==> src/rtl/keccak_pad_stream_pkg.sv <==
// keccak_pad_stream_pkg: mode encodings, rate table and pad byte constants
// shared by the Keccak stream padder and its byte-lane padder.
package keccak_pad_stream_pkg;

    typedef enum logic [1:0] {
        MODE_SHA3_256 = 2'b00,
        MODE_SHA3_512 = 2'b01,
        MODE_SHAKE128 = 2'b10,
        MODE_SHAKE256 = 2'b11
    } mode_t;

    typedef enum logic [1:0] {
        S_IDLE,
        S_DATA,
        S_PAD,
        S_DONE
    } state_t;

    localparam logic [7:0] DOM_SHA3  = 8'h06;
    localparam logic [7:0] DOM_SHAKE = 8'h1F;
    localparam logic [7:0] PAD_FINAL = 8'h80;

    function automatic int rate_bytes(input logic [1:0] mode);
        return (mode == MODE_SHA3_512) ? 72 : (mode == MODE_SHAKE128) ? 168 : 136;
    endfunction

    function automatic logic [7:0] domain_byte(input logic [1:0] mode);
        return mode[1] ? DOM_SHAKE : DOM_SHA3;
    endfunction

endpackage

==> src/rtl/keccak_pad_stream_lane.sv <==
// keccak_pad_stream_lane: combinational per-word padder; keeps the leading run of valid
// bytes, drops the domain byte into the first invalid lane and ORs the final pad bit on top.
module keccak_pad_stream_lane
    import keccak_pad_stream_pkg::*;
#(
    parameter int W = 64
) (
    input  logic [W-1:0]   data,
    input  logic [W/8-1:0] keep,
    input  logic           first_pad,
    input  logic           block_end,
    input  logic [1:0]     mode,
    output logic [W-1:0]   word
);

    localparam int B = W / 8;

    logic run;
    logic hit;

    // A hole in keep ends the message: every byte above the first zero is padding.
    always_comb begin
        run  = 1'b1;
        hit  = 1'b0;
        word = '0;
        for (int i = 0; i < B; i++) begin
            hit = run & ~keep[i];
            run = run & keep[i];
            word[8*i +: 8] = run ? data[8*i +: 8] : (hit & first_pad) ? domain_byte(mode) : 8'h00;
        end
        word[W-1 -: 8] = word[W-1 -: 8] | (block_end ? PAD_FINAL : 8'h00);
    end

endmodule

==> src/rtl/keccak_pad_stream.sv <==
// keccak_pad_stream: byte-granular message stream to W-bit absorb words with SHA3/SHAKE
// pad10*1, tracking rate-block boundaries and emitting trailing pad words on its own.
module keccak_pad_stream
    import keccak_pad_stream_pkg::*;
#(
    parameter int W     = 64,
    parameter int CNT_W = 8
) (
    input  logic           clk,
    input  logic           rst,
    input  logic [1:0]     mode,
    input  logic [W-1:0]   in_data,
    input  logic [W/8-1:0] in_keep,
    input  logic           in_last,
    input  logic           in_valid,
    output logic           in_ready,
    output logic [W-1:0]   out_data,
    output logic           out_valid,
    input  logic           out_ready,
    output logic           out_block_last,
    output logic           out_msg_last,
    output logic           busy
);

    localparam int B = W / 8;

    state_t         state, state_n;
    logic [1:0]     mode_q, cur_mode;
    logic [CNT_W-1:0] wcnt, rate_last;
    logic           dom_pend, dom_pend_n;
    logic           load, accept, fresh, at_end, partial;
    logic           do_load, msg_last_n, lane_first, lane_end;
    logic [W-1:0]   lane_data, padded;
    logic [B-1:0]   lane_keep;

    assign load      = ~out_valid | out_ready;
    assign in_ready  = (state != S_PAD) & load;
    assign accept    = in_valid & in_ready;
    // DONE behaves like IDLE for a new first word, since that word can only enter as msg_last leaves.
    assign fresh     = (state == S_IDLE) | (state == S_DONE);
    assign cur_mode  = fresh ? mode : mode_q;
    assign rate_last = CNT_W'(rate_bytes(cur_mode) / B - 1);
    assign at_end    = wcnt == rate_last;
    assign partial   = ~&in_keep;
    assign busy      = state != S_IDLE;

    keccak_pad_stream_lane #(.W(W)) u_lane (
        .data      (lane_data),
        .keep      (lane_keep),
        .first_pad (lane_first),
        .block_end (lane_end),
        .mode      (cur_mode),
        .word      (padded)
    );

    always_comb begin
        state_n    = state;
        dom_pend_n = dom_pend;
        do_load    = 1'b0;
        msg_last_n = 1'b0;
        lane_data  = '0;
        lane_keep  = '0;
        lane_first = dom_pend;
        lane_end   = at_end;
        if (state == S_PAD) begin
            if (load) begin
                do_load    = 1'b1;
                msg_last_n = at_end;
                dom_pend_n = 1'b0;
                state_n    = at_end ? S_DONE : S_PAD;
            end
        end else if (accept) begin
            do_load    = 1'b1;
            lane_data  = in_data;
            lane_keep  = in_last ? in_keep : '1;
            lane_first = 1'b1;
            // A full final word leaves the domain byte (and possibly a whole block) to PAD.
            lane_end   = in_last & partial & at_end;
            msg_last_n = lane_end;
            dom_pend_n = in_last & ~partial;
            state_n    = !in_last ? S_DATA : lane_end ? S_DONE : S_PAD;
        end else if (state == S_DONE && out_ready) begin
            state_n = S_IDLE;
        end
    end

    always_ff @(posedge clk) begin
        if (rst) begin
            state          <= S_IDLE;
            wcnt           <= '0;
            dom_pend       <= 1'b0;
            mode_q         <= '0;
            out_valid      <= 1'b0;
            out_data       <= '0;
            out_block_last <= 1'b0;
            out_msg_last   <= 1'b0;
        end else begin
            state    <= state_n;
            dom_pend <= dom_pend_n;
            if (accept && fresh) mode_q <= mode;
            if (do_load) begin
                out_valid      <= 1'b1;
                out_data       <= padded;
                out_block_last <= at_end;
                out_msg_last   <= msg_last_n;
                wcnt           <= at_end ? '0 : wcnt + 1'b1;
            end else if (out_ready) begin
                out_valid <= 1'b0;
            end
        end
    end

endmodule
==> config.mk <==
export PLATFORM = asap7
export DESIGN_NAME = keccak_pad_stream
export DESIGN_NICKNAME = d
export VERILOG_FILES = /design/src/rtl/keccak_pad_stream_pkg.sv /design/src/rtl/keccak_pad_stream_lane.sv /design/src/rtl/keccak_pad_stream.sv
export SDC_FILE = /design/constraint.sdc
export NUM_CORES = 1
export LEC_CHECK = 0
export BUFFER_PORTS_ARGS = -buffer_cell BUFx2_ASAP7_75t_R
export CAP_MARGIN = 10
export CORE_AREA = 2.5 2.5 13.7 13.9
export CORNER = BC
export DETAILED_ROUTE_END_ITERATION = 12
export DIE_AREA = 0 0 16.2 16.4
export PLACE_DENSITY = 0.87
export SLEW_MARGIN = 10
export SYNTH_ARGS = -nofsm -noshare
export SYNTH_HDL_FRONTEND = slang
export SYNTH_HIERARCHICAL = 1
export SYNTH_MINIMUM_KEEP_SIZE = 0
export SYNTH_SLANG_ARGS = --single-unit
==> constraint.sdc <==
# times in ps, capacitances in fF
create_clock -name clk -period 450 [get_ports clk]
set_input_delay 45 -clock clk [delete_from_list [all_inputs] [get_ports clk]]
set_output_delay 45 -clock clk [all_outputs]
set_load 2 [all_outputs]
Word level (Yosys, flattened, before mapping)
Cells that the tools add are included.
- reduce and logical (&&, ||, !) cells: 12
- shift operators: 0
- multiply operators: 0
- add/sub/neg operators: 3
- magnitude comparators: 0
- multiplexer cells: 49
- div/mod/pow operators: 0
- eq/ne operators: 7
- bitwise gates (word level): 40
- operator list (cell ; number):
    8-bit two-way mux ; 19
    64-bit two-way mux ; 2
    1-bit bitwise AND ; 27
    5-bit two-way mux ; 4
    1-bit two-way mux ; 17
    2-bit two-way mux ; 6
    1-bit NOT ; 9
    8-bit by 1-bit adder with 8-bit output, second input constant ; 1
    8-bit == test ; 1
    8-bit bitwise OR ; 1
    8-bit AND reduction ; 1
    8-bit by 2-bit subtractor with 8-bit output, second input constant ; 1
    5-bit by 1-bit adder with 6-bit output ; 1
    2-bit == test, second input constant ; 3
    6-bit two-way mux ; 1
    2-bit nonzero test ; 3
    2-bit != test, second input constant ; 2
    2-bit AND reduction ; 2
    3-bit nonzero test ; 1
    3-bit OR reduction ; 1
    2-bit by 1-bit == test with 1-bit output, second input constant ; 1
    1-bit logical AND ; 2
    2-bit logical NOT ; 1
    1-bit bitwise OR ; 2
    other kinds (2) ; 2
- flip-flop bits (word level): 80
- bits in latches: 0
- ROM bits: 0
- output and inout bits: 69
- memory bits (writable): 0
- word-level logic and storage cells: 119
- memories: 0
- input bits: 79

Logic depth before layout (Yosys ltp)
Gate-level depths: netlist of run 1.
- depth in word-level cells: 17
- mapped depth: 13
- depth with buffers taken out: 10

Cells and area by module
Netlist of run 1, hierarchy kept.
- modules (own cells, without submodules) (module ; instances ; cells an instance ; sequential area each (µm²) ; area each (µm²)):
    keccak_pad_stream ; 1 ; 487 ; 23.328 ; 59.282
    keccak_pad_stream_lane ; 1 ; 137 ; 0.000 ; 12.510

Least setup slack after synthesis of run 1
No wires, ideal clock.
- kind: flip-flop to flip-flop
- start: register out_valid
- end: register out_data[53]
- period minus slack after synthesis: 301.1 ps
- setup slack: 148.9 ps
- library setup time: 15.2 ps
- stages on the path, launching flop included: 13
- required time: 434.8 ps
- data arrival time: 285.9 ps
- buffers on the path: 4
- cells stage by stage: DFFHQNx1 > OR2x2 > OA211x2 > BUFx2 > BUFx2 > OA21x2 > BUFx6f > AND4x2 > AND3x4 > BUFx6f > AND3x2 > OR3x1 > OA211x2
- cells in the longest elaborated chain, start to end: 13
- elaborated cells on any way between the ends: 18
- classes of those cells: mux: 8; bitwise: 10
- ends and longest elaborated chain (element ; line ; source):
    start: declaration ; keccak_pad_stream.sv:18 ; output logic out_valid,
    start signal: assignment ; keccak_pad_stream.sv:93 ; out_valid <= 1'b0;
    start signal: assignment ; keccak_pad_stream.sv:102 ; out_valid <= 1'b1;
    start signal: assignment ; keccak_pad_stream.sv:108 ; out_valid <= 1'b0;
    1-bit NOT ; keccak_pad_stream.sv:36 ; assign load = ~out_valid | out_ready;
    1-bit bitwise OR ; keccak_pad_stream.sv:36 ;
    1-bit bitwise AND ; keccak_pad_stream.sv:37 ; assign in_ready = (state != S_PAD) & load;
    1-bit bitwise AND ; keccak_pad_stream.sv:38 ; assign accept = in_valid & in_ready;
    8-bit two-way mux ; keccak_pad_stream.sv:72 ; end else if (accept) begin
    8-bit two-way mux ; keccak_pad_stream.sv:65 ; if (state == S_PAD) begin
    named net lane_keep[0] ; keccak_pad_stream.sv:34 ; logic [B-1:0] lane_keep;
    1-bit bitwise AND (6 in a row) ; keccak_pad_stream_lane.sv:28 ; run = run & keep[i];
    8-bit two-way mux ; keccak_pad_stream_lane.sv:29 ; word[8*i +: 8] = run ? data[8*i +: 8] : (hit & first_pad) ? domain_byte(mode) : 8'h00;
    named net padded[53] ; keccak_pad_stream.sv:33 ; logic [W-1:0] lane_data, padded;
    end signal: assignment ; keccak_pad_stream.sv:103 ; out_data <= padded;
    end: declaration ; keccak_pad_stream.sv:17 ; output logic [W-1:0] out_data,
The timed path passes the listed nets, and every way through them passes these cells.
A chain may end at the register's enable or synchronous reset.

Final worst setup path of run 1
- start: register state[0]
- end: register out_data[60]
- cells in the longest elaborated chain, start to end: 16
- elaborated cells on any way between the ends: 30
- classes of those cells: eq/ne: 3; mux: 12; bitwise: 14; reduce/logical: 1
- ends and longest elaborated chain (element ; line ; source):
    start: declaration ; keccak_pad_stream.sv:27 ; state_t state, state_n;
    start signal: assignment ; keccak_pad_stream.sv:98 ; state <= state_n;
    2-bit != test ; keccak_pad_stream.sv:37 ;
    1-bit bitwise AND ; keccak_pad_stream.sv:37 ;
    1-bit bitwise AND ; keccak_pad_stream.sv:38 ;
    8-bit two-way mux ; keccak_pad_stream.sv:72 ;
    8-bit two-way mux (*) ; keccak_pad_stream.sv:65 ;
    named net lane_keep[0] ; keccak_pad_stream.sv:34 ;
    1-bit bitwise AND (*) (6 in a row) ; keccak_pad_stream_lane.sv:28 ;
    1-bit bitwise AND ; keccak_pad_stream_lane.sv:27 ; hit = run & ~keep[i];
    1-bit bitwise AND ; keccak_pad_stream_lane.sv:29 ;
    8-bit two-way mux ; keccak_pad_stream_lane.sv:29 ;
    8-bit two-way mux (*) ; keccak_pad_stream_lane.sv:29 ;
    8-bit bitwise OR (*) ; keccak_pad_stream_lane.sv:31 ; word[W-1 -: 8] = word[W-1 -: 8] | (block_end ? PAD_FINAL : 8'h00);
    named net padded[60] ; keccak_pad_stream.sv:33 ;
Mark *: on every way through the listed nets, which the timed path passes. The rest lies on a longest branch.

==> results of run 1 <==
sequential cells by signal, indices dropped and copies added (netlist names):
register	flops
dom_pend	1
mode_q	2
out_block_last	1
out_data	64
out_msg_last	1
out_valid	1
state	2
wcnt	8
area by class of cell:
type,count,area (µm²)
Fill cell,672,40.6
Multi-Input combinational cell,403,40.1
Sequential cell,80,23.3
Timing Repair Buffer,153,11.4
Inverter,87,3.82
Tap cell,82,2.39
Clock buffer,14,1.49
how the worst max path moves through the flow:
stage / startpoint / slack [ps] / endpoint / cells past startpoint
6_report: state[0] / 118 / out_data[60] / 8
5_1_grt: state[0] / 109 / out_data[59] / 8
4_1_cts: state[0] / 122 / out_data[60] / 8
3_5_place_dp: out_ready / 115 / out_data[60] / 9
3_3_place_gp: out_ready / 121 / out_data[56] / 9
2_1_floorplan: out_valid / 149 / out_data[53] / 12
per-layer routing:
layer  vias to the layer above  routed length [µm]
M7                           -                   0
M6                           0                   0
M2                        2990                 596
M3                         458                 775
M5                           0                 192
M4                         111                 259
M1                        2306                   -
cells in the final DEF, fill, tap and decap left out, types with 11 or more instances in the layout:
cell type and instances:
INVx1 86, AND3x1 12, OR3x1 67, OA211x2 73, NOR2x1 11, OA21x2 41, DFFHQNx1 80, AND2x2 123
NAND2x1 11, BUFx2 150, AO21x1 19
power groups by stage:
stage | clock, mW | combinational [mW] | sequential, mW
2_1_floorplan | 0 | 0.170 | 0.314
3_3_place_gp | 0 | 0.208 | 0.316
3_5_place_dp | 0 | 0.210 | 0.317
4_1_cts | 0.164 | 0.211 | 0.308
5_1_grt | 0.173 | 0.220 | 0.308
6_report | 0.164 | 0.210 | 0.307
per-stage QoR:
step | utilization | total power, mW | hold slack (ps) | worst slack [ps] | cells
after floorplan | - | 0.484 | 37.1 | 149 | 622
after global placement | 0.656 | 0.524 | 38.3 | 121 | 804
after detailed placement | 0.658 | 0.527 | 38.9 | 115 | 805
after CTS | 0.670 | 0.683 | 12.9 | 122 | 819
after global routing | 0.670 | 0.701 | 11.8 | 109 | 819
final | 0.670 | 0.681 | 14.6 | 118 | 819
worst max-delay path: cells and delay by family, from the launching register on:
kind	cells	cell delay, ps
DFF	1	66
buffers and inverters	1	21
AOI/OAI and AO/OA	4	144
and+or+nand+nor	3	87
==> results.md, run 1 <==
* Postcts setup bufs at 0
* M3 Track Usage GR at 0.145
* FF-to-FF Start: state[0]
* GP Congestion at 0.560
* Syn Nets at ~700
* Worst VDD drop at roughly 4.9 mV
* GR Layer Usage M4 at 0.0426
* Post-DP Area at 81.0 µm²
* P&R area growth vs syn at 15.2%
* Sw Share at 0.295
* RSZ-0062 raised after global routing: no
* First-pass GRT wire length at 2740 µm
* Worst min-delay path endpoint: wcnt[0]
* Clock tree buffer depth at 2
* Global-route congestion overflow total at 0
* WS Path Type: register to register
* CTS Hold Bufs at 0
* Clock slew at reported path FFs at approximately 17 ps
* Largest net degree at the start of global routing at 71
* FF-to-FF path depth at 8
* Antenna viol nets, final at 0
* Final setup violating endpoints at 0
* Period utilization at 0.737
* Hold Path Origin: rst
* DRT iter0 DRCs at around 140
* N_diodes at 0
* Initial cell density of the core at 0.581
* R2R setup slack at approximately 120 ps
* Setup TNS at 0 ps
* Slew headroom at 0.432
* Average cell area after synthesis at between 0.1 and 0.15 µm²
* Power Density at just over 8000 nW/µm²
* Crit-path slowest cell: DFFHQNx1
* Vias in the first global route at roughly 5300
* Nature of the critical path startpoint: register
* Total CTS buffers at 9
* Row count at a little over 40
* CP Cell Sequence: INVx1 > OA211x2 > OA21x2 > AND4x2 > AND3x4 > OA211x2 > OR3x1 > OA211x2
* Final WL at roughly 1800 µm
* Hold Path Class: primary input to register
* CTS tree: built
* Max incr delay on CP at between 60 and 70 ps
* Die height at 16.4 µm
* Die Area at around 270 µm²
* Vias post-DR at around 5900
* Endpoint type of the worst setup path: register
* Core box area at about 120 µm²
* GRT Max-Usage Layer: M2
* Post-synthesis cell count at between 600 and 700
* Residual DRC at 0
* Via/cell ratio at about 7
* Netlist Area Pre-Place at between 70 and 80 µm²
* Final HPWL DP at ~1400 µm
* Sequential Power Share at 0.451
* Ratio of cells with drive above 1 in the final layout at 0.570
* Fin. Hold Viols at 0
* Fin area at approximately 83 µm²
* Total GRT Usage at 0.0811
* Clock share of power at 0.240
* Status: complete, no violations
* H-tree depth at 3
* Yosys warns at 33
* Crit path DAT at around 380 ps
* Global-route track usage on M2 at 0.159
* Critical path peak fanout at 20
* Worst-Margin Slew at between 150 and 200 ps
* CTS resizes at 0
* Critical path's most frequent cell: OA211x2
* Port Buffers at roughly 150
* Hold Path Cell Cnt at 2
* Combinational power share at 0.309
* Data required, critical path at just under 500 ps
* Period minus WS final at 332 ps
* Sw power at 201 µW
* Internal power at a little under 500 µW
* Layout Nets at 813
* Fin. max-slew vios at 0
* Max Freq at 3020 MHz
* Die span in x at between 15 and 20 µm
* I/O pin count at ~150
* Max-cap viol count at 0
* Setup Skew at a little under 3 ps
* Pre-antenna DRT Iters at 4
* CTS Root Cell: BUFx4
* Clock latency at the later pin of the worst-skew pair at about 47 ps
* Clock sinks at 80
* Wire per inst at between 2 and 2.5 µm
* Reg2Reg Capture Point: out_data[60]
* Leakage power at 57.7 nW
Note: power is estimated with default switching activity, not from simulation.
==> inputs of run 2 (changes only) <==
--- a/config.mk
+++ b/config.mk
@@ -7,11 +7,11 @@
 export LEC_CHECK = 0
 export BUFFER_PORTS_ARGS = -buffer_cell BUFx2_ASAP7_75t_R
 export CAP_MARGIN = 10
-export CORE_AREA = 2.5 2.5 13.7 13.9
+export CORE_AREA = 2.5 2.5 14.8 15
 export CORNER = BC
 export DETAILED_ROUTE_END_ITERATION = 12
-export DIE_AREA = 0 0 16.2 16.4
-export PLACE_DENSITY = 0.87
+export DIE_AREA = 0 0 17.3 17.5
+export PLACE_DENSITY = 0.77
 export SLEW_MARGIN = 10
 export SYNTH_ARGS = -nofsm -noshare
 export SYNTH_HDL_FRONTEND = slang
==> constraint.sdc (replaced) <==
# times in ps, capacitances in fF
create_clock -name clk -period 300 [get_ports clk]
set_input_delay 30 -clock clk [delete_from_list [all_inputs] [get_ports clk]]
set_output_delay 30 -clock clk [all_outputs]
set_load 2 [all_outputs]
==> run 2 against run 1 <==
Compared with the run above:
- via count increased by 0.73%
- register-to-register slack got worse by 99 ps
- core utilization decreased by 11 points
- worst setup slack got worse by 99 ps
- global-route usage decreased by 0.63 points
- clock power increased by 81%
- maximum frequency increased by 18%
- die area increased by 14%
- critical path depth unchanged
- routed wire length increased by 4.6%
- first-iteration DRC count increased by 22%
- cell area increased by 1.7%
==> results.md, run 2 (synthesis results as in run 1) <==
* Layout Nets at 822 (+1.1%)
* I/O pin count at 148 (unchanged)
* WS Path Type: register to register
* Fin. max-slew vios at 0 (unchanged)
* CTS Root Cell: BUFx4
* Clock latency at the later pin of the worst-skew pair at 48 ps (about the same)
* Clock tree buffer depth at 2 (unchanged)
* Worst-Margin Slew at 130 ps (-51.2 ps)
* Sw power at 314 µW (+56%)
* Final HPWL DP at 1480 µm (+4.8%)
* Die Area at 303 µm² (+14%)
* M4 routed WL at 232 µm (-10%)
* Commonest non-fill, non-tap cell in the layout: BUFx2
* Clock share of power at 0.275 (+0.035)
* Hold Path Class: primary input to register
* Largest regs: out_data (64), wcnt (8)
* Largest net degree at the start of global routing at 71 (unchanged)
* WL M2 at 605 µm (+1.5%)
* Ratio of cells with drive above 1 in the final layout at 0.576 (+0.00633)
* Max-cap viol count at 0 (unchanged)
* Period utilization at 0.936 (+0.199)
* Max Freq at 3560 MHz (+18%)
* Final WL at 1910 µm (+4.6%)
* RSZ-0062 raised after global routing: no
* Most flops, register: out_data
* Residual DRC at 0 (unchanged)
* Max reg flops at 64 (unchanged)
* Die span in x at 17.3 µm (+6.8%)
* Post-DP Area at 81.9 µm² (+1.0%)
* Setup Skew at 2.80 ps (-0.163 ps)
* CTS tree: built
* Sw Share at 0.291 (-0.00348)
* Nature of the critical path startpoint: register
* GP Congestion at 0.594 (+6.1%)
* H-tree depth at 3 (unchanged)
* Period minus WS final at 281 ps (-50.8 ps)
* Vias post-DR at 5908 (+0.73%)
* Core box area at 149 µm² (+21%)
* N_diodes at 0 (unchanged)
* Worst VDD drop at 2.95 mV (-40%)
* Total GRT Usage at 0.0748 (-0.00628)
* Setup TNS at 0 ps (unchanged)
* Internal power at 763 µW (+59%)
* Fin area at 83.9 µm² (+1.7%)
* Power Density at 12800 nW/µm² (+55%)
* Combinational power share at 0.299 (-0.010)
* Critical path peak fanout at 16 (-20%)
* Commonest non-fill, non-tap cells in the layout: 148 x BUFx2, 123 x AND2x2, 86 x INVx1
* Sequential Power Share at 0.425 (-0.026)
* Crit path DAT at 327 ps (-50 ps)
* Initial cell density of the core at 0.481 (-0.101)
* Via/cell ratio at 7.05 (-1.6%)
* DRT iter0 DRCs at 175 (+22%)
* Clock sinks at 80 (unchanged)
* Vias in the first global route at 5517 (+3.4%)
* Leakage power at 58.7 nW (+1.8%)
* Slew headroom at 0.592 (+0.160)
* Clock slew at reported path FFs at 18 ps (about the same)
* Antenna viol nets, final at 0 (unchanged)
* WL M3 at 854 µm (+10%)
* Global-route congestion overflow total at 0 (unchanged)
* Pre-antenna DRT Iters at 4 (unchanged)
* Port Buffers at 147 (unchanged)
* Row count at 45 (+9.8%)
* Wire per inst at 2.28 µm (+2.2%)
* First-pass GRT wire length at 2870 µm (+4.7%)
* Fin. Hold Viols at 0 (unchanged)
* Total CTS buffers at 9 (unchanged)
* P&R area growth vs syn at 17.2%
* Postcts setup bufs at 0 (unchanged)
* Data required, critical path at 347 ps (-149 ps)
* Fillers at 810 (+21%)
* Die height at 17.5 µm (+6.7%)
* Status: complete, no violations
* Final setup violating endpoints at 0 (unchanged)
* Endpoint type of the worst setup path: register
* CTS resizes at 0 (unchanged)
run 2: cell count changes in the layout (fill, tap and decap cells not counted):
cell    previous run  this run
BUFx2            150       148
BUFx3              5        13
BUFx6f             0         1
BUFx4f             1         5
run 2: power by group through the flow:
| stage | combinational (mW) | clock (mW) | sequential (mW) |
|---|---|---|---|
| floorplan | 0.255 | 0 | 0.471 |
| global placement | 0.319 | 0 | 0.472 |
| detailed placement | 0.323 | 0 | 0.472 |
| CTS | 0.324 | 0.300 | 0.458 |
| global route | 0.338 | 0.313 | 0.459 |
| finish | 0.323 | 0.297 | 0.458 |
run 2: per-stage QoR:
step	hold slack, ps	util	power (mW)	setup slack (ps)	cells
after floorplan	37.1	-	0.726	3.01	622
after global placement	38.3	0.550	0.791	20.5	821
after detailed placement	39.5	0.550	0.796	16.2	821
after CTS	2.98	0.563	1.08	21.9	838
after global routing	0.962	0.563	1.11	11.2	838
final	5.68	0.563	1.08	19.2	838
run 2: final timing paths:
check                           startpoint  cells after the start  slack (ps)      endpoint
worst max register to register   out_valid                      8          19  out_data[60]
worst min-delay path              in_valid                      2           6     out_valid
worst max-delay path             out_valid                      8          19  out_data[60]
worst min register to register     wcnt[6]                      1          41       wcnt[6]
run 2: timing repair:
item                       4_1_cts  5_1_grt
setup endpoints to repair        0        0
hold endpoints to repair         6        0
hold buffers                     1        0
run 2: cell type report:
class,instances,area [µm²],share of cell area
timing repair buffer,162,12.1,0.144
multi-input combinational,403,40.1,0.478
sequential,80,23.3,0.278
clock buffer,16,1.97,0.0235
inverter,87,3.82,0.0455
tap,90,2.62,0.0313
run 2: worst max-delay path: stages, from the launching register on:
cell and delay (ps):
DFFHQNx1 46, OR2x2 27, OA211x2 45, OA21x2 30, AND4x2 21, AND3x4 26, OA211x2 32, OR3x1 19
OA211x2 26
run 2: metal layers:
layer / global-route usage / up-vias
M1: - / 2327
M2: 0.139 / 3009
M5: 0.0534 / 2
M3: 0.139 / 438
M7: 0 / -
M6: 0 / 2
M4: 0.0381 / 130
==> inputs of run 3 (changes only) <==
--- a/config.mk
+++ b/config.mk
@@ -7,11 +7,14 @@
 export LEC_CHECK = 0
 export BUFFER_PORTS_ARGS = -buffer_cell BUFx2_ASAP7_75t_R
 export CAP_MARGIN = 10
-export CORE_AREA = 2.5 2.5 14.8 15
+export CELL_PAD_IN_SITES_DETAIL_PLACEMENT = 1
+export CELL_PAD_IN_SITES_GLOBAL_PLACEMENT = 2
+export CORE_AREA = 2.5 2.5 18.1 18.3
 export CORNER = BC
 export DETAILED_ROUTE_END_ITERATION = 12
-export DIE_AREA = 0 0 17.3 17.5
-export PLACE_DENSITY = 0.77
+export DIE_AREA = 0 0 20.6 20.8
+export PLACE_DENSITY_LB_ADDON = 0.1
+export SETUP_SLACK_MARGIN = 20.0
 export SLEW_MARGIN = 10
 export SYNTH_ARGS = -nofsm -noshare
 export SYNTH_HDL_FRONTEND = slang
==> run 3 against run 2 <==
Compared with the run above:
- maximum frequency rose by 3.9%
- routed wire length rose by 15%
- sequential power barely moved
- worst setup slack improved by 11 ps
- clock power fell by 11%
- non-clock buffer count rose by 2
- count of clock-buffer cells in the layout fell by 3
- final cell count rose by 3.0%
- critical endpoint is now out_data[58]
- largest cell class unchanged
- largest power group unchanged
==> results.md, run 3 (synthesis results as in run 1) <==
* CTS Root Cell: BUFx4
* Layout Nets at 824 (+0.24%)
* Row count at 57 (+27%)
* Setup Skew at 3.58 ps (+0.784 ps)
* Vias post-DR at 5803 (-1.8%)
* Data required, critical path at 346 ps (about the same)
* WL M3 at 923 µm (+8.1%)
* Vias in the first global route at 5659 (+2.6%)
* Global-route congestion overflow total at 0 (unchanged)
* Fin. max-slew vios at 0 (unchanged)
* Period minus WS final at 270 ps (-10.6 ps)
* Clock latency at the later pin of the worst-skew pair at 48 ps (about the same)
* CTS tree: built
* Ratio of cells with drive above 1 in the final layout at 0.577 (about the same)
* Reg2Reg Capture Point: out_data[58]
* GRT Max-Usage Layer: M2
* Max Freq at 3700 MHz (+3.9%)
* WS Path Type: register to register
* Port Buffers at 147 (unchanged)
* Core box area at 239 µm² (+61%)
* WL M2 at 853 µm (+41%)
* I/O pin count at 148 (unchanged)
* Largest regs: out_data (64), wcnt (8)
* Final HPWL DP at 1690 µm (+14%)
* Pre-antenna DRT Iters at 2 (-2)
* GP Congestion at 0.513 (-14%)
* M4 routed WL at 213 µm (-8.2%)
* Initial cell density of the core at 0.299 (-0.182)
* Fillers at 1531 (+89%)
* DRT iter0 DRCs at 76 (-57%)
* Commonest non-fill, non-tap cells in the layout: 149 x BUFx2, 123 x AND2x2, 86 x INVx1
* Clock tree buffer depth at 2 (unchanged)
* Max-cap viol count at 0 (unchanged)
* CTS resizes at 0 (unchanged)
* Total GRT Usage at 0.0605 (-0.0143)
* Nature of the critical path startpoint: register
* Critical path peak fanout at 16 (unchanged)
* Fin. Hold Viols at 0 (unchanged)
* RSZ-0062 raised after global routing: no
* Endpoint type of the worst setup path: register
* Tot Pwr at 1.05 mW (-2.6%)
* Hold Path Class: primary input to register
* FF-to-FF path depth at 8 (unchanged)
* Crit path to: out_data[58]
* Clock sinks at 80 (unchanged)
* Hold slack at 5.48 ps (-0.202 ps)
* R2R setup slack at 30 ps (+11 ps)
* FF-to-FF Start: out_valid
* Total CTS buffers at 9 (unchanged)
* Clock slew at reported path FFs at 19 ps (+2 ps)
* Wire per inst at 2.53 µm (+11%)
* Largest net degree at the start of global routing at 71 (unchanged)
* Leakage power at 58.6 nW (-0.23%)
* Commonest non-fill, non-tap cell in the layout: BUFx2
* H-tree depth at 3 (unchanged)
* First-pass GRT wire length at 3240 µm (+13%)
* Die Area at 428 µm² (+42%)
* Slew headroom at 0.547 (-0.0453)
* Most flops, register: out_data
* Status: complete, no violations
* Via/cell ratio at 6.72 (-4.6%)
* Die height at 20.8 µm (+19%)
* Final core utilization at 0.353 (-0.210)
* Critical Path Source: out_valid
* Final WL at 2190 µm (+15%)
* Residual DRC at 0 (unchanged)
* Power Density at 12400 nW/µm² (-3.4%)
* Global-route track usage on M2 at 0.121 (-0.0176)
* Worst VDD drop at 2.20 mV (-25%)
* M3 Track Usage GR at 0.110 (-0.0287)
* Antenna viol nets, final at 0 (unchanged)
* Max reg flops at 64 (unchanged)
* N_diodes at 0 (unchanged)
* Die span in x at 20.6 µm (+19%)
* Crit path DAT at 316 ps (-12 ps)
* Setup TNS at 0 ps (unchanged)
* Final setup violating endpoints at 0 (unchanged)
* P&R area growth vs syn at 18.1%
* Period utilization at 0.900 (-0.0355)
* GR Layer Usage M4 at 0.0314 (-0.00662)
* Worst-Margin Slew at 145 ps (+14.5 ps)
-- run 3: cell count changes in the layout (fill, tap and decap cells not counted) --
cell	delta
BUFx12	-1
BUFx4f	-3
INVx3	+2
BUFx2	+1
BUFx6f	+2
-- run 3: area by class of cell --
cell class                 count  area, µm²  area share
inverter                      87       3.82      0.0452
clock buffer                  13       1.46      0.0172
multi-input combinational    403       40.1       0.474
clock inverter                 2      0.146     0.00172
sequential                    80       23.3       0.276
tap                          114       3.32      0.0393
timing repair buffer         164       12.4       0.146
-- run 3: worst min path at each step --
| stage | startpoint | endpoint | slack, ps | cells after the start |
|---|---|---|---|---|
| floorplan | wcnt[6] | wcnt[6] | 37 | 1 |
| global placement | wcnt[6] | wcnt[6] | 39 | 1 |
| detailed placement | wcnt[6] | wcnt[6] | 39 | 1 |
| CTS | mode[0] | mode_q[0] | 2 | 2 |
| global route | mode[0] | mode_q[0] | 2 | 2 |
| finish | mode[0] | mode_q[0] | 5 | 2 |
-- run 3: metrics by stage --
step	area [µm²]	worst slack (ps)	std cells
finish	84.5	29.9	863
global route	84.5	22.9	863
CTS	84.5	32.7	863
detailed placement	82.9	29.4	847
global placement	82.9	31.1	847
floorplan	71.8	15.8	622
-- run 3: per-layer routing --
layer | vias up | share of wire
M1 | 2329 | -
M2 | 3096 | 0.39
M3 | 270 | 0.42
M4 | 108 | 0.097
M5 | 0 | 0.089
M6 | 0 | 0
M7 | - | 0
-- run 3: critical path, cell delays in order (launching register included) --
cell      delay (ps)
DFFHQNx1          47
OR2x2             28
OA211x2           38
BUFx3             26
OA21x2            19
AND3x4            27
OA211x2           32
OR3x1             19
OA211x2           26
-- run 3: where the power goes --
part	switching, mW	total [mW]	internal [mW]
Sequential	0.0146	0.458	0.444
Clock	0.145	0.263	0.118
Combinational	0.162	0.328	0.166
-- run 3: timing repair --
item / 4_1_cts / 5_1_grt
endpoints found under the hold margin: 4 / 0
hold buffers: 1 / 0
setup buffers: 0 / 0
